`src/rtl/spi_frame_sequencer_if.sv`:
```
// FIFO read port, SPI pins and read-response bundle of the frame sequencer.
interface spi_frame_sequencer_if #(
    parameter int unsigned DATA_WIDTH = 41
);
    logic                  fifo_empty;
    logic [DATA_WIDTH-1:0] fifo_rd_data;
    logic                  fifo_rd_en;
    logic                  spi_sclk;
    logic                  spi_cs_n;
    logic                  spi_mosi;
    logic                  spi_miso;
    logic                  rsp_valid;
    logic [7:0]            rsp_addr;
    logic [31:0]           rsp_data;

    // Sequencer side.
    modport master (
        input  fifo_empty, fifo_rd_data, spi_miso,
        output fifo_rd_en, spi_sclk, spi_cs_n, spi_mosi, rsp_valid, rsp_addr, rsp_data
    );

    // FIFO / SPI slave / response consumer side.
    modport slave (
        output fifo_empty, fifo_rd_data, spi_miso,
        input  fifo_rd_en, spi_sclk, spi_cs_n, spi_mosi, rsp_valid, rsp_addr, rsp_data
    );
endinterface

```
`src/rtl/spi_frame_sequencer.sv`:
```
// Read-side command FIFO sequencer: pops one 41-bit entry per frame and
// serialises it as an SPI mode-0 frame; read commands return 32 MISO bits.
module spi_frame_sequencer #(
    parameter int unsigned DATA_WIDTH = 41,
    parameter int unsigned CLK_DIV    = 2,
    parameter int unsigned CS_GAP     = 2
) (
    input  logic                  rd_clk,
    input  logic                  rd_rst_n,
    input  logic                  enable,
    spi_frame_sequencer_if.master bus,
    output logic                  busy,
    output logic [15:0]           frame_cnt
);
    typedef enum logic [2:0] {IDLE, POP, LOAD, SETUP, SHIFT, HOLD, GAP} state_t;

    localparam logic [7:0] DIV_LAST  = 8'(CLK_DIV - 1);
    localparam logic [7:0] GAP_LAST  = 8'(CS_GAP - 1);
    localparam logic [6:0] HALF_LAST = 7'd81;   // 41 bits x 2 SCLK halves
    localparam logic [5:0] CMD_BITS  = 6'd9;    // rw + addr, not captured from MISO

    state_t                state;
    state_t                state_next;
    logic [7:0]            div_cnt;
    logic [6:0]            half_cnt;
    logic [DATA_WIDTH-1:0] shreg;      // bits still to be sent after the one on mosi
    logic                  rw_q;
    logic [7:0]            addr_q;
    logic [31:0]           rx_shreg;
    logic                  sclk_q;
    logic                  cs_n_q;
    logic                  mosi_q;
    logic                  rsp_valid_q;
    logic [7:0]            rsp_addr_q;
    logic [31:0]           rsp_data_q;
    logic                  div_last;

    assign div_last       = (div_cnt == DIV_LAST);
    assign busy           = (state != IDLE);
    assign bus.fifo_rd_en = (state == POP);
    assign bus.spi_sclk   = sclk_q;
    assign bus.spi_cs_n   = cs_n_q;
    assign bus.spi_mosi   = mosi_q;
    assign bus.rsp_valid  = rsp_valid_q;
    assign bus.rsp_addr   = rsp_addr_q;
    assign bus.rsp_data   = rsp_data_q;

    // State register.
    always_ff @(posedge rd_clk or negedge rd_rst_n) begin
        if (!rd_rst_n) state <= IDLE;
        else           state <= state_next;
    end

    // Next-state decode; enable and fifo_empty only matter in IDLE.
    always_comb begin
        state_next = state;
        case (state)
            IDLE:    if (enable && !bus.fifo_empty) state_next = POP;
            POP:     state_next = LOAD;
            LOAD:    state_next = SETUP;
            SETUP:   if (div_last) state_next = SHIFT;
            SHIFT:   if (div_last && half_cnt == HALF_LAST) state_next = HOLD;
            HOLD:    if (div_last) state_next = GAP;
            GAP:     if (div_cnt == GAP_LAST) state_next = IDLE;
            default: state_next = IDLE;
        endcase
    end

    // Phase timers: div_cnt times each phase and each SCLK half, half_cnt indexes halves.
    always_ff @(posedge rd_clk or negedge rd_rst_n) begin
        if (!rd_rst_n) begin
            div_cnt  <= '0;
            half_cnt <= '0;
        end else begin
            if (state_next != state || state == IDLE || (state == SHIFT && div_last))
                div_cnt <= '0;
            else
                div_cnt <= div_cnt + 8'd1;
            if (state == LOAD)
                half_cnt <= '0;
            else if (state == SHIFT && div_last)
                half_cnt <= half_cnt + 7'd1;
        end
    end

    // SPI pin flops and the transmit/receive shift registers.
    always_ff @(posedge rd_clk or negedge rd_rst_n) begin
        if (!rd_rst_n) begin
            sclk_q   <= 1'b0;
            cs_n_q   <= 1'b1;
            mosi_q   <= 1'b0;
            shreg    <= '0;
            rw_q     <= 1'b0;
            addr_q   <= '0;
            rx_shreg <= '0;
        end else begin
            cs_n_q <= !(state_next inside {SETUP, SHIFT, HOLD});
            case (state)
                LOAD: begin
                    rw_q   <= bus.fifo_rd_data[DATA_WIDTH-1];
                    addr_q <= bus.fifo_rd_data[DATA_WIDTH-2 -: 8];
                    mosi_q <= bus.fifo_rd_data[DATA_WIDTH-1];
                    // Pre-shifted by one: bit 40 is already on mosi. Reads send zero data.
                    if (bus.fifo_rd_data[DATA_WIDTH-1])
                        shreg <= {bus.fifo_rd_data[DATA_WIDTH-2:0], 1'b0};
                    else
                        shreg <= {bus.fifo_rd_data[DATA_WIDTH-2:32], 33'h0};
                end
                SHIFT: begin
                    if (div_last) begin
                        if (!half_cnt[0]) begin
                            sclk_q <= 1'b1;
                            if (half_cnt[6:1] >= CMD_BITS)
                                rx_shreg <= {rx_shreg[30:0], bus.spi_miso};
                        end else begin
                            sclk_q <= 1'b0;
                            if (half_cnt != HALF_LAST) begin
                                mosi_q <= shreg[DATA_WIDTH-1];
                                shreg  <= {shreg[DATA_WIDTH-2:0], 1'b0};
                            end
                        end
                    end
                end
                HOLD: if (div_last) mosi_q <= 1'b0;
                default: ;
            endcase
        end
    end

    // Frame completion: count every frame, publish read responses.
    always_ff @(posedge rd_clk or negedge rd_rst_n) begin
        if (!rd_rst_n) begin
            rsp_valid_q <= 1'b0;
            rsp_addr_q  <= '0;
            rsp_data_q  <= '0;
            frame_cnt   <= '0;
        end else begin
            rsp_valid_q <= 1'b0;
            if (state == HOLD && div_last) begin
                frame_cnt <= frame_cnt + 16'd1;
                if (!rw_q) begin
                    rsp_valid_q <= 1'b1;
                    rsp_addr_q  <= addr_q;
                    rsp_data_q  <= rx_shreg;
                end
            end
        end
    end
endmodule

```
`src/flat_wrapper.sv`:
```
// flat-port wrapper written by rule: the top's interface ports become plain ports
module spi_frame_sequencer_flat 
#(
    parameter int unsigned DATA_WIDTH = 41,
    parameter int unsigned CLK_DIV    = 2,
    parameter int unsigned CS_GAP     = 2
)
  (rd_clk, rd_rst_n, enable, busy, frame_cnt, bus_fifo_empty, bus_fifo_rd_data, bus_spi_miso, bus_fifo_rd_en, bus_spi_sclk, bus_spi_cs_n, bus_spi_mosi, bus_rsp_valid, bus_rsp_addr, bus_rsp_data);
  spi_frame_sequencer_if #(.DATA_WIDTH(DATA_WIDTH)) bus_i ();
  input  logic rd_clk;
  input  logic rd_rst_n;
  input  logic enable;
  output logic busy;
  output logic [15:0] frame_cnt;
  input wire logic [$bits(bus_i.fifo_empty)-1:0] bus_fifo_empty;
  input wire logic [$bits(bus_i.fifo_rd_data)-1:0] bus_fifo_rd_data;
  input wire logic [$bits(bus_i.spi_miso)-1:0] bus_spi_miso;
  output wire logic [$bits(bus_i.fifo_rd_en)-1:0] bus_fifo_rd_en;
  output wire logic [$bits(bus_i.spi_sclk)-1:0] bus_spi_sclk;
  output wire logic [$bits(bus_i.spi_cs_n)-1:0] bus_spi_cs_n;
  output wire logic [$bits(bus_i.spi_mosi)-1:0] bus_spi_mosi;
  output wire logic [$bits(bus_i.rsp_valid)-1:0] bus_rsp_valid;
  output wire logic [$bits(bus_i.rsp_addr)-1:0] bus_rsp_addr;
  output wire logic [$bits(bus_i.rsp_data)-1:0] bus_rsp_data;
  assign bus_i.fifo_empty = bus_fifo_empty;
  assign bus_i.fifo_rd_data = bus_fifo_rd_data;
  assign bus_i.spi_miso = bus_spi_miso;
  assign bus_fifo_rd_en = bus_i.fifo_rd_en;
  assign bus_spi_sclk = bus_i.spi_sclk;
  assign bus_spi_cs_n = bus_i.spi_cs_n;
  assign bus_spi_mosi = bus_i.spi_mosi;
  assign bus_rsp_valid = bus_i.rsp_valid;
  assign bus_rsp_addr = bus_i.rsp_addr;
  assign bus_rsp_data = bus_i.rsp_data;
  spi_frame_sequencer #(.DATA_WIDTH(DATA_WIDTH), .CLK_DIV(CLK_DIV), .CS_GAP(CS_GAP)) u_core (.rd_clk(rd_clk), .rd_rst_n(rd_rst_n), .enable(enable), .bus(bus_i), .busy(busy), .frame_cnt(frame_cnt));
endmodule
```
`config.mk`:
```
export PLATFORM = ihp-sg13g2
export DESIGN_NAME = spi_frame_sequencer_flat
export DESIGN_NICKNAME = d
export VERILOG_FILES = /design/src/rtl/spi_frame_sequencer_if.sv /design/src/rtl/spi_frame_sequencer.sv /design/src/flat_wrapper.sv
export SDC_FILE = /design/constraint.sdc
export NUM_CORES = 1
export LEC_CHECK = 0
export ABC_AREA = 1
export BUFFER_PORTS_ARGS = -buffer_cell sg13g2_buf_2
export CAP_MARGIN = 5
export CELL_PAD_IN_SITES_DETAIL_PLACEMENT = 0
export CELL_PAD_IN_SITES_GLOBAL_PLACEMENT = 1
export CORE_ASPECT_RATIO = 1.2
export CORE_MARGIN = 30
export CORE_UTILIZATION = 30
export CTS_BUF_LIST = sg13g2_buf_16
export CTS_CLUSTER_SIZE = 8
export DETAILED_ROUTE_END_ITERATION = 6
export GPL_TIMING_DRIVEN = 0
export HOLD_SLACK_MARGIN = 0.12
export PLACE_DENSITY_LB_ADDON = 0.05
export SYNTH_ARGS = -nofsm -noshare
export SYNTH_HDL_FRONTEND = slang
export SYNTH_SLANG_ARGS = --single-unit
```
`constraint.sdc`:
```
create_clock -name rd_clk -period 2.2 [get_ports rd_clk]
set_clock_uncertainty 0.1 [all_clocks]
set_input_delay 0.44 -clock rd_clk [delete_from_list [all_inputs] [get_ports rd_clk]]
set_output_delay 0.44 -clock rd_clk [all_outputs]
set_load 0.01 [all_outputs]
```
# Word-level counts from Yosys, hierarchy flattened
# Index checks and enable logic that the tools add are counted.
# word_totals
input_bits	46
out_inout_bits	62
ff_bits	160
wordCells	78
# classes
eq_ne	17
addsub	3
n_bitwise	2
reduce_logical	19
n_lt_le_gt_ge	1
muxes	22
# op_table
operator	count
2-to-1 mux 41 bit	3
one-hot mux 41 bit (2 select lines)	1
2-to-1 mux 33 bit	1
one-hot mux 3 bit (7 select lines)	1
adder 16 x 1 -> 16 bit, second input constant	1
equality test 3 bit, second input constant	5
2-to-1 mux 3 bit	5
2-to-1 mux 7 bit	2
equality test 3 x 2 -> 1 bit, second input constant	3
nonzero test 3 bit	3
adder 8 x 1 -> 8 bit, second input constant	1
equality test 8 x 1 -> 1 bit, second input constant	1
2-to-1 mux 8 bit	1
AND reduction 4 bit	2
adder 7 x 1 -> 7 bit, second input constant	1
equality test 7 bit, second input constant	1
2-to-1 mux 1 bit	7
inequality test 7 bit, second input constant	1
>= comparator 6 x 4 -> 1 bit, second input constant	1
inequality test 2 x 1 -> 1 bit, second input constant	3
AND reduction 5 bit	1
logical AND 1 bit	4
AND reduction 2 bit	2
nonzero test 2 bit	2
other kinds (8)	11

# Longest topological paths before layout
# Gate-level depths: netlist of run 1.
# depth
ltp_word	8
mapped_depth	13
mapped_depth_nobuf	13

# Worst setup path after synthesis of run 1
# No wires, ideal clock.
# synth_path
path_kind	flip-flop to flip-flop
from	register u_core.state[0]
to	register u_core.frame_cnt[14]
required_ps	1981
arrival_ps	1236
stages_incl_launch_ff	11
setup_time_ps	119
path_buffers	1
slack_ps	744
cell_sequence	dfrbpq_1 -> buf_8 -> nand3_1 -> nor3_2 -> nand4_1 -> nor3_2 -> nand3_1 -> nor3_2 -> nand2_1 -> nand2_1 -> nand2_1
# synth_between
elab_chain_len	2
# synth_rtl
element	line_no	text
start, declared	spi_frame_sequencer.sv:22	state_t state;
start signal, assigned	spi_frame_sequencer.sv:51	else state <= state_next;
equality test 3 bit	spi_frame_sequencer.sv:139	if (state == HOLD && div_last) begin
logical AND 1 bit	spi_frame_sequencer.sv:139	
end signal, assigned	spi_frame_sequencer.sv:140	frame_cnt <= frame_cnt + 16'd1;
end, declared	spi_frame_sequencer.sv:13	output logic [15:0] frame_cnt
# No other way between the ends.
# A chain may end at the register's enable or synchronous reset.

# Worst setup path in the final report of run 1
# layout_path
from	register u_core.state[2]
to	register u_core.shreg[38]
# layout_between
elab_chain_len	3
word_cells_on_any_way	8
# layout_rtl
element	line_no	text
equality test 3 bit / equality test 3 x 2 -> 1 bit (equally long branches)	spi_frame_sequencer.sv:98	case (state)
inequality test 2 x 1 -> 1 bit (no line) (tied with other cells)	-	
AND reduction 4 bit (no line)	-	
end signal, assigned	spi_frame_sequencer.sv:105	shreg <= {bus.fifo_rd_data[DATA_WIDTH-2:0], 1'b0};
end signal, assigned	spi_frame_sequencer.sv:107	shreg <= {bus.fifo_rd_data[DATA_WIDTH-2:32], 33'h0};
end signal, assigned	spi_frame_sequencer.sv:119	shreg <= {shreg[DATA_WIDTH-2:0], 1'b0};
end, declared	spi_frame_sequencer.sv:26	logic [DATA_WIDTH-1:0] shreg;
# Several ways; a longest one is shown, not always the timed one.

==> run_results.csv, run 1 <==
group,metric,value,unit
place,hpwl,20200,um
yosys,synth_compound_area_share,11.5,%
global_route,grt_pass1_wl,40100,um
worst_setup_path,worstPathArrival,2020,ps
drt,drc,0,
floorplanning,taps,0,
worst_setup_path,critPathMaxFanout,8,
worst_setup_path,r2r_slack,230,ps
floorplanning,die_x,244,um
yosys,post_synth_num_cell_types,26,
worst_setup_path,path_delay_family,"buffers and inverters",
yosys,synth_seq_cells,159,
drt,drt-vias-per-instance,5.83,
worst_setup_path,worst_r2r_startpoint,"u_core.state[2]$_DFF_PN0_",
finish,layout-drive-gt1-share,20.7,%
worst_setup_path,slowest_delay,230,ps
finish,multi_input_area,3780,um^2
floorplanning,row_count,58,
cts,clockBufferDepth,3,
drt,drtAntennaViolNets,0,
finish,n_fill_cell,2504,
yosys,synth_flop_cell,"dfrbpq_1",
drt,routed_wl,26200,um
yosys,ys_seq_area_share,63.8,%
yosys,yosys_warnings,1,
worst_setup_path,cp-endpoint,"u_core.shreg[38]$_DFFE_PN0P_",
global_route,overflow,0,
worst_setup_path,crit_type,"reg2reg",
yosys,syn_nets,704,
global_route,grt_pass1_vias,5652,
floorplanning,fp.dieH,281,um
finish,fin_cells,875,
worst_setup_path,startpoint_type,"flip-flop",
finish,num-nets-final,922,
worst_setup_path,critPathMostFrequentCell,"buf_2",
global_route,antenna_found_initial,0,
timing,drv_fanout,1,
finish,insertedDiodeCount,0,
place,io_buffer_count,107,
floorplanning,die_area,68600,um^2
yosys,synth_mux_area_share,4.16,%
worst_setup_path,cp-startpoint,"u_core.state[2]$_DFF_PN0_",
hold_path,hold_path.class,"reg2reg",
timing,fin_crit_sh,89.7,%
worst_setup_path,critical_path_required,2250,ps
pwr,ir_drop,0.00922,V
cts,path_clk_slew,20,ps
floorplanning,initial_core_util,30.3,%
cts,clk_latency,280,ps
place,place_area,13600,um^2
drt,first_iter_violations,170,
timing,tightest_slew,311,ps
worst_setup_path,crit_buf_inv,8,
timing,fmax,507,MHz
global_route,grt_use_total,5.16,%
cts,cts_buffers,49,
worst_setup_path,path_cells,"nand2_2 -> nor2_1 -> buf_2 -> inv_1 -> nor3_2 -> inv_2 -> nand2_1 -> nand2_1 -> buf_2 -> buf_2 -> buf_2 -> buf_2 -> buf_1 -> o21ai_1",
global_route,grt_max_degree,17,
worst_setup_path,worstSetupEndpointType,"flip-flop",
cts,cts_root_buf,"buf_16",
pwr,power.density,532,nW/um^2
flow_run,maxCapViolations,0,
cts,cts_tree,"done",
outcome,violations,"max-fanout violations",
cts,cts_num_sinks,159,
yosys,netlist_area,12200,um^2
worst_setup_path,r2r_cells,14,
timing,post-route-min-period,1970,ps
cts,htreeDepth,5,
yosys,avgSynthCellArea,18.6,um^2
place,dp_cells,825,
floorplanning,core_region_area,40300,um^2
outcome,status,"finished, violations left",
worst_setup_path,cp_slowest_cell,"dfrbpq_1",
cts,postCtsSetupBuffers,0,
drt,wire_per_inst,30.0,um
finish,syn_to_final_growth,29.8,%
pwr,p_leak,1.63,uW
place,gp_congestion,0.511,
finish,final-seq-area,7790,um^2
worst_setup_path,cp.depth,14,
drt,vias,5103,
timing,drv_slew,0,
yosys,synth-xor-area-share,1.43,%
drt,drt_first_pass_iters,4,
worst_setup_path,timing.rr.end,"u_core.shreg[38]$_DFFE_PN0P_",
timing,rsz0062_at_grt,"false",
cts,cts_hold_buf,0,
floorplanning,ioPinCount,108,
timing,slew_headroom,87.6,%
finish,final_area,15900,um^2
timing,setup_viol,0,
yosys,synth-simple-area-share,13.8,%
timing,hold_viol_final,0,
yosys,synth_comb_area_leader,"simple AND/OR/NAND/NOR gates",
yosys,postSynthCellCount,658,
==> worst min-delay path, stage by stage, from the launching register on <==
cell	delay, ps
dfrbpq_1	170
nand2_1	40
o21ai_1	40
==> kinds of logic (layout without fill, tap and decap cells) <==
family / after synthesis / count (layout)
buf+inv: 101 / 318
mux: 28 / 28
xor+xnor: 12 / 12
simple gates: 210 / 210
compound gates: 148 / 148
flops: 159 / 159
==> sequential cells by signal (all words and copies together), names as in the netlist <==
signal,count
u_core.bus.spi_mosi,1
u_core.rx_shreg,32
u_core.div_cnt,8
u_core.bus.spi_sclk,1
u_core.bus.rsp_addr,8
u_core.bus.rsp_valid,1
u_core.bus.spi_cs_n,1
u_core.frame_cnt,16
u_core.shreg,40
u_core.rw_q,1
u_core.state,3
u_core.bus.rsp_data,32
u_core.half_cnt,7
u_core.addr_q,8
==> metal layers <==
metal | global-route usage [%] | wire, um | share of wire (%) | vias to the layer above
Metal5 | 0 | 0 | 0 | -
Metal4 | 0 | 134 | 0.51 | 0
Metal3 | 8.28 | 11600 | 44 | 21
Metal2 | 12.7 | 14500 | 55 | 2332
Metal1 | - | - | - | 2750
==> cells in the mapped netlist, types with 4 or more instances <==
library cell | count | area, um^2
inv_1 | 64 | 348
o21ai_1 | 78 | 708
mux2_1 | 28 | 508
a22oi_1 | 32 | 347
nand2_1 | 88 | 639
a21oi_1 | 36 | 327
nand2_2 | 4 | 43.5
dfrbpq_1 | 159 | 7790
buf_2 | 8 | 72.6
nand2b_1 | 7 | 63.5
nor3_2 | 5 | 81.6
xnor2_1 | 9 | 131
nor2_1 | 68 | 494
nor3_1 | 16 | 145
buf_1 | 26 | 189
nand3_1 | 10 | 90.7
nand4_1 | 4 | 43.5
==> how the worst min path moves through the flow <==
stage	depth (start not counted)	from	slack, ps	endpoint
2_1_floorplan	1	u_core.div_cnt[0]$_DFF_PN0_	160	u_core.div_cnt[0]$_DFF_PN0_
3_3_place_gp	1	u_core.div_cnt[0]$_DFF_PN0_	170	u_core.div_cnt[0]$_DFF_PN0_
3_5_place_dp	2	u_core.shreg[32]$_DFFE_PN0P_	180	u_core.shreg[32]$_DFFE_PN0P_
4_1_cts	1	u_core.frame_cnt[15]$_DFFE_PN0P_	180	u_core.frame_cnt[15]$_DFFE_PN0P_
5_1_grt	1	u_core.frame_cnt[15]$_DFFE_PN0P_	190	u_core.frame_cnt[15]$_DFFE_PN0P_
6_report	2	u_core.shreg[33]$_DFFE_PN0P_	180	u_core.shreg[33]$_DFFE_PN0P_
==> stage by stage <==
stage / util (%) / hold WS (ps) / total power, uW / setup WS [ps] / TNS, ps
finish: 39.3 / 183 / 8440 / 226 / 0
global placement: 32.7 / 170 / 4090 / -669 / -96240
floorplan: - / 159 / 4000 / 744 / 0
detailed placement: 33.8 / 179 / 4090 / 32.8 / 0
global route: 39.3 / 190 / 8640 / 6.45 / 0
CTS: 39.3 / 185 / 8500 / 39.3 / 0
==> layout by cell type (no fill, tap or decap), types with 2 or more instances in the layout <==
| cell | count |
|---|---|
| o21ai_1 | 78 |
| a22oi_1 | 32 |
| nand2_1 | 88 |
| nand4_1 | 4 |
| inv_1 | 65 |
| buf_2 | 118 |
| nor3_1 | 16 |
| a21oi_1 | 36 |
| nand2b_1 | 7 |
| dfrbpq_1 | 159 |
| buf_16 | 49 |
| nor2b_1 | 2 |
| nand3_1 | 10 |
| nor3_2 | 5 |
| xnor2_1 | 9 |
| buf_1 | 83 |
| nand3b_1 | 2 |
| mux2_1 | 28 |
| xor2_1 | 3 |
| nand2_2 | 4 |
| nor4_1 | 3 |
| nor2_1 | 68 |
| inv_2 | 2 |
==> cell type report <==
cell class / count / area share, %
clock buffers: 49 / 14.0
flip-flops and latches: 159 / 49.1
clock inverters: 1 / 0.0343
inverters: 66 / 2.29
repair buffers: 167 / 8.90
multi-input cells: 398 / 23.8
plain buffers: 35 / 1.80
==> repair_timing <==
action | 4_1_cts | 5_1_grt
gates resized for setup | 0 | 3
endpoints found under the setup margin | 0 | 24
hold endpoints to repair | 0 | 0
==> power breakdown <==
group | internal [uW] | switching, uW
clock network | 3220 | 1160
logic | 47.1 | 67.2
registers | 3930 | 12.3
total | 7200 | 1230
No activity file was read; power rests on OpenSTA's default activity.
==> run 2, diff against run 1 <==
--- a/config.mk
+++ b/config.mk
@@ -12,7 +12,7 @@
 export CELL_PAD_IN_SITES_GLOBAL_PLACEMENT = 1
 export CORE_ASPECT_RATIO = 1.2
 export CORE_MARGIN = 30
-export CORE_UTILIZATION = 30
+export CORE_UTILIZATION = 49
 export CTS_BUF_LIST = sg13g2_buf_16
 export CTS_CLUSTER_SIZE = 8
 export DETAILED_ROUTE_END_ITERATION = 6
==> constraint.sdc (replaced) <==
create_clock -name rd_clk -period 2.2 [get_ports rd_clk]
set_clock_uncertainty 0.1 [all_clocks]
set_input_delay 0.22 -clock rd_clk [delete_from_list [all_inputs] [get_ports rd_clk]]
set_output_delay 0.22 -clock rd_clk [all_outputs]
set_load 0.01 [all_outputs]
==> run 2 against run 1 <==
  * The run still ends with max-fanout violations unresolved
  * Sequential power hardly changed
  * Setup slack worse by 19 ps
  * Final cell count is 4.9% higher
  * Wire length is 5.4% lower
  * Combinational power is 41% higher
  * Count of clock-buffer cells in the layout stayed put
  * First-iteration DRC count is 49% higher
  * Largest power group unchanged
  * Highest routed layer unchanged
==> run_results.csv, run 2 (synthesized netlist as in run 1, its figures left out) <==
group,metric,value,unit
hold_path,hold_depth,1,
finish,final-seq-area,7790,um^2
timing,drv_slew,0,
worst_setup_path,crit_type,"reg2reg",
finish,final_common_cell,"dfrbpq_1",
drt,dr_wl_metal4,373,um
outcome,status,"finished, violations left",
floorplanning,core_region_area,24400,um^2
timing,fmax,502,MHz
floorplanning,taps,0,
timing,drv_fanout,1,
finish,n_fill_cell,1133,
floorplanning,die_x,204,um
cts,clk_latency,280,ps
worst_setup_path,r2r_slack,210,ps
place,hpwl,18500,um
worst_setup_path,worst_r2r_startpoint,"u_core.state[1]$_DFF_PN0_",
finish,utilization,67.8,%
finish,syn_to_final_growth,35.5,%
finish,largest_reg_flops,40,
floorplanning,row_count,45,
global_route,grt_max_degree,17,
timing,tightest_slew,301,ps
worst_setup_path,cp_slowest_cell,"dfrbpq_1",
global_route,grt_use_total,7.06,%
drt,wire_per_inst,27.0,um
worst_setup_path,worstPathArrival,2030,ps
place,dp_cells,825,
drt,routed_wl,24800,um
flow_run,maxCapViolations,0,
worst_setup_path,startpoint_type,"flip-flop",
hold_path,min_to,"u_core.frame_cnt[15]$_DFFE_PN0P_",
worst_setup_path,worstSetupEndpointType,"flip-flop",
timing,rsz0062_at_grt,"false",
cts,cts_tree,"done",
pwr,power.density,511,nW/um^2
cts,htreeDepth,5,
timing,setup_viol,0,
cts,cts_root_buf,"buf_16",
drt,drc,0,
drt,drtAntennaViolNets,0,
worst_setup_path,crit_buf_inv,10,
hold_path,min_from,"u_core.frame_cnt[15]$_DFFE_PN0P_",
cts,path_clk_slew,20,ps
finish,final_cell_mix,"dfrbpq_1, buf_2, nand2_1, buf_1, o21ai_1",
place,io_buffer_count,107,
cts,clockBufferDepth,3,
worst_setup_path,r2r_cells,15,
hold_path,hold_path.class,"reg2reg",
pwr,p_leak,0.631,uW
cts,cts_num_sinks,159,
global_route,grt_pass1_wl,39400,um
drt,drt_first_pass_iters,4,
worst_setup_path,path_cells,"inv_2 -> nor2_1 -> inv_1 -> nor2_1 -> buf_2 -> buf_2 -> inv_1 -> o21ai_1 -> nand2_1 -> buf_2 -> buf_2 -> buf_1 -> buf_2 -> buf_1 -> o21ai_1",
pwr,ir_drop,0.00422,V
floorplanning,die_area,47600,um^2
drt,wl_metal2,13700,um
drt,wl_metal3,10800,um
drt,vias,5387,
worst_setup_path,critPathMaxFanout,8,
timing,post-route-min-period,1990,ps
drt,drt-vias-per-instance,5.87,
floorplanning,ioPinCount,108,
finish,num-nets-final,965,
worst_setup_path,critical_path_required,2230,ps
global_route,overflow,0,
global_route,antenna_found_initial,0,
floorplanning,initial_core_util,50.0,%
outcome,violations,"max-fanout violations",
finish,largest_register,"u_core.shreg",
global_route,grt_pass1_vias,5800,
place,gp_congestion,0.535,
drt,first_iter_violations,254,
worst_setup_path,timing.rr.end,"u_core.shreg[28]$_DFFE_PN0P_",
pwr,finalPower,8460,uW
timing,fin_crit_sh,90.6,%
timing,hold_viol_final,0,
worst_setup_path,path_delay_family,"buffers and inverters",
worst_setup_path,slowest_delay,180,ps
finish,layout-drive-gt1-share,19.7,%
floorplanning,fp.dieH,233,um
timing,slew_headroom,88.0,%
worst_setup_path,critPathMostFrequentCell,"buf_2",
cts,cts_buffers,49,
finish,multi_input_area,3780,um^2
finish,insertedDiodeCount,0,
finish,fin_cells,918,
==> run 2: changes by cell type in the layout (fill, tap and decap cells not counted), sizes merged <==
cell and delta:
dlygate4sd3 +43
==> run 2: how the worst max path moves through the flow <==
stage                              start                            endpoint  slack (ps)  depth (start not counted)
2_1_floorplan  u_core.state[0]$_DFF_PN0_    u_core.frame_cnt[14]$_DFFE_PN0P_         740                         10
3_3_place_gp                    rd_rst_n  u_core.bus.rsp_data[2]$_DFFE_PN0P_        -300                          1
3_5_place_dp   u_core.state[1]$_DFF_PN0_        u_core.shreg[31]$_DFFE_PN0P_         110                         15
4_1_cts        u_core.state[1]$_DFF_PN0_        u_core.shreg[31]$_DFFE_PN0P_          90                         15
5_1_grt        u_core.state[2]$_DFF_PN0_        u_core.shreg[28]$_DFFE_PN0P_          20                         14
6_report       u_core.state[1]$_DFF_PN0_        u_core.shreg[28]$_DFFE_PN0P_         210                         15
==> run 2: through the flow <==
stage	setup TNS, ps	area [um^2]	setup WS (ps)	hold slack (ps)
5_1_grt	0	16600	15.5	191
6_report	0	16600	207	177
4_1_cts	0	16600	94.7	175
3_3_place_gp	-40380	13200	-300	169
3_5_place_dp	0	13600	112	171
2_1_floorplan	0	12200	744	159
==> run 2: area by class of cell <==
class | count | share of cell area [%]
plain buffers | 35 | 1.72
clock buffers | 49 | 13.4
clock inverters | 1 | 0.0329
inverters | 66 | 2.19
multi-input cells | 398 | 22.8
flip-flops and latches | 159 | 47.0
repair buffers | 210 | 12.8
==> run 2: where the power goes <==
group | internal (uW) | total (uW) | switching [uW]
Sequential | 3930 | 3950 | 13.1
Clock | 3220 | 4350 | 1130
Combinational | 87.8 | 161 | 73.6
Total | 7240 | 8460 | 1220
==> run 2: what timing repair did <==
| action | CTS | global route |
|---|---|---|
| endpoints found under the setup margin | 0 | 25 |
| hold buffers | 43 | 0 |
| hold endpoints to repair | 50 | 0 |
| gates resized for setup | 0 | 3 |
| setup buffers | 0 | 0 |
==> run 2: routing by layer <==
layer	vias up	share of wire, %	track usage, %
Metal3	66	43	10.9
Metal5	-	0	0
Metal1	2831	-	-
Metal2	2490	55	18.1
Metal4	0	1.5	0
==> run 2: worst register-to-register path, delay by kind of cell (launching register included) <==
kind / cells / stage delay (ps)
AND/OR/NAND/NOR: 3 / 260
buffers and inverters: 10 / 1110
AO/OA/AOI/OAI: 2 / 210
flip-flops: 1 / 180
==> run 3, diff against run 2 <==
--- a/config.mk
+++ b/config.mk
@@ -12,7 +12,7 @@
 export CELL_PAD_IN_SITES_GLOBAL_PLACEMENT = 1
 export CORE_ASPECT_RATIO = 1.2
 export CORE_MARGIN = 30
-export CORE_UTILIZATION = 49
+export CORE_UTILIZATION = 31
 export CTS_BUF_LIST = sg13g2_buf_16
 export CTS_CLUSTER_SIZE = 8
 export DETAILED_ROUTE_END_ITERATION = 6
==> constraint.sdc (replaced) <==
create_clock -name rd_clk -period 1.9 [get_ports rd_clk]
set_clock_uncertainty 0.1 [all_clocks]
set_input_delay 0.19 -clock rd_clk [delete_from_list [all_inputs] [get_ports rd_clk]]
set_output_delay 0.19 -clock rd_clk [all_outputs]
set_load 0.01 [all_outputs]
==> run 3 against run 2 <==
  * Setup slack worse by 64 ps
  * Count of clock-buffer cells in the layout unchanged
  * Maximum frequency up 13%
  * Utilization down 25 points
  * The run still ends with max-fanout violations unresolved
  * First-iteration DRC count down 44%
  * Combinational power up 17%
  * Total power up 16%
  * Via count down 0.26%
  * Flip-flop and latch count unchanged
  * Sequential share of layout area down 0.49 points
==> run_results.csv, run 3 (synthesized netlist as in run 1, its figures left out) <==
group,metric,value,unit
cts,clk_latency,280,ps
timing,hold_viol_final,0,
global_route,grt_use_total,5.28,%
timing,post-route-min-period,1760,ps
pwr,p_seq_share,46.6,%
drt,drc,0,
hold_path,min_from,"bus_fifo_empty",
cts,clockBufferDepth,3,
floorplanning,die_area,66900,um^2
timing,setup_viol,0,
finish,final_cell_mix,"dfrbpq_1, buf_2, nand2_1, buf_1, o21ai_1",
worst_setup_path,cp-startpoint,"u_core.div_cnt[0]$_DFF_PN0_",
hold_path,hold_path.class,"in2reg",
floorplanning,fp.dieH,277,um
global_route,grt_pass1_vias,5850,
flow_run,maxCapViolations,0,
finish,insertedDiodeCount,0,
worst_setup_path,worstSetupEndpointType,"flip-flop",
pwr,internal-power,8390,uW
timing,drv_slew,0,
cts,path_clk_slew,20,ps
drt,dr_wl_metal4,210,um
timing,slew_headroom,88.8,%
pwr,power.density,586,nW/um^2
finish,layout-drive-gt1-share,21.2,%
pwr,switchingPower,1420,uW
worst_setup_path,critical_path_required,1960,ps
cts,cts_root_buf,"buf_16",
drt,vias,5373,
finish,largest_register,"u_core.shreg",
drt,maxUsedRoutingLayer,"Metal4",
global_route,overflow,0,
floorplanning,die_x,241,um
finish,syn_to_final_growth,37.0,%
worst_setup_path,timing.rr.end,"u_core.frame_cnt[15]$_DFFE_PN0P_",
outcome,status,"finished, violations left",
finish,utilization,42.9,%
cts,cts_num_sinks,159,
drt,drt_first_pass_iters,4,
drt,routed_wl,26600,um
drt,drt-vias-per-instance,5.76,
floorplanning,core_region_area,39000,um^2
drt,first_iter_violations,141,
worst_setup_path,worst_r2r_startpoint,"u_core.div_cnt[0]$_DFF_PN0_",
drt,wl_metal2,14600,um
finish,num-nets-final,980,
timing,fmax,569,MHz
worst_setup_path,r2r_slack,140,ps
global_route,grt_pass1_wl,40400,um
drt,wl_metal3,11800,um
floorplanning,initial_core_util,31.3,%
worst_setup_path,critPathMaxFanout,5,
place,hpwl,20100,um
pwr,switching_share,14.4,%
place,gp_congestion,0.523,
drt,wire_per_inst,28.6,um
drt,drtAntennaViolNets,0,
floorplanning,ioPinCount,108,
finish,largest_reg_flops,40,
place,io_buffer_count,107,
worst_setup_path,cp-endpoint,"u_core.frame_cnt[15]$_DFFE_PN0P_",
worst_setup_path,startpoint_type,"flip-flop",
worst_setup_path,worstPathArrival,1820,ps
pwr,ir_drop,0.00614,V
timing,tightest_slew,281,ps
cts,cts_tree,"done",
timing,fin_crit_sh,92.4,%
pwr,pwr-share-comb,1.9,%
pwr,p_leak,1.52,uW
pwr,clkPwrFrac,51.5,%
worst_setup_path,r2r_cells,11,
floorplanning,row_count,57,
timing,drv_fanout,1,
pwr,finalPower,9810,uW
cts,cts_buffers,49,
finish,final_common_cell,"dfrbpq_1",
floorplanning,taps,0,
outcome,violations,"max-fanout violations",
worst_setup_path,crit_type,"reg2reg",
global_route,antenna_found_initial,0,
cts,htreeDepth,5,
global_route,grt_max_degree,17,
## run 3: cell count changes in the layout (fill, tap and decap cells not counted), sizes merged
cell,change
buf,+15
## run 3: how the worst min path moves through the flow
stage	to	slack, ps	cells past startpoint
floorplan	u_core.div_cnt[0]$_DFF_PN0_	160	1
global placement	u_core.div_cnt[0]$_DFF_PN0_	170	1
detailed placement	u_core.shreg[32]$_DFFE_PN0P_	180	2
global route	u_core.state[0]$_DFF_PN0_	180	4
finish	u_core.state[0]$_DFF_PN0_	150	4
CTS	u_core.state[0]$_DFF_PN0_	150	4
## run 3: worst max-delay path, stage by stage, from the launching register on
cell      delay, ps
dfrbpq_1        200
inv_1            40
nor2_1           80
nand2_2         110
nor2_2          140
nand2_2          80
buf_1           110
nor3_2          120
nand4_1         210
nor3_2          170
nand4_1         140
xnor2_1         120
## run 3: what timing repair did
action                                  in CTS  in global routing
gates resized for setup                     11                  9
pin swaps                                    2                  3
endpoints found under the setup margin      51                 58
hold buffers                                43                  0
setup buffers                                2                 12
hold endpoints to repair                    52                  0
## run 3: area by class of cell
class	count	area, um^2
fillers	2336	22300
flip-flops and latches	159	7790
multi-input cells	398	3800
repair buffers	225	2260
clock buffers	49	2220
inverters	66	365
plain buffers	35	292
clock inverters	1	5.44
## run 3: routing by layer
layer,vias up,global-route usage [%]
Metal1,2875,-
Metal2,2459,13.0
Metal3,39,8.51
Metal4,0,0
Metal5,-,0
## run 3: through the flow
stage	worst slack (ps)	instances	hold slack (ps)	TNS, ps	instance area [um^2]
floorplan	444	658	159	0	12200
global placement	-708	765	170	-98580	13200
detailed placement	-234	826	179	-7480	13600
CTS	2.44	921	153	0	16600
global route	-9.21	933	185	-19.4	16700
finish	144	933	154	0	16700
## run 3: power groups by stage
| stage | clock network [uW] | registers [uW] | logic, uW |
|---|---|---|---|
| after floorplan | 0 | 4600 | 33.7 |
| after global placement | 0 | 4620 | 117 |
| after detailed placement | 0 | 4600 | 136 |
| after CTS | 5110 | 4570 | 192 |
| after global routing | 5260 | 4570 | 209 |
| final | 5050 | 4570 | 189 |
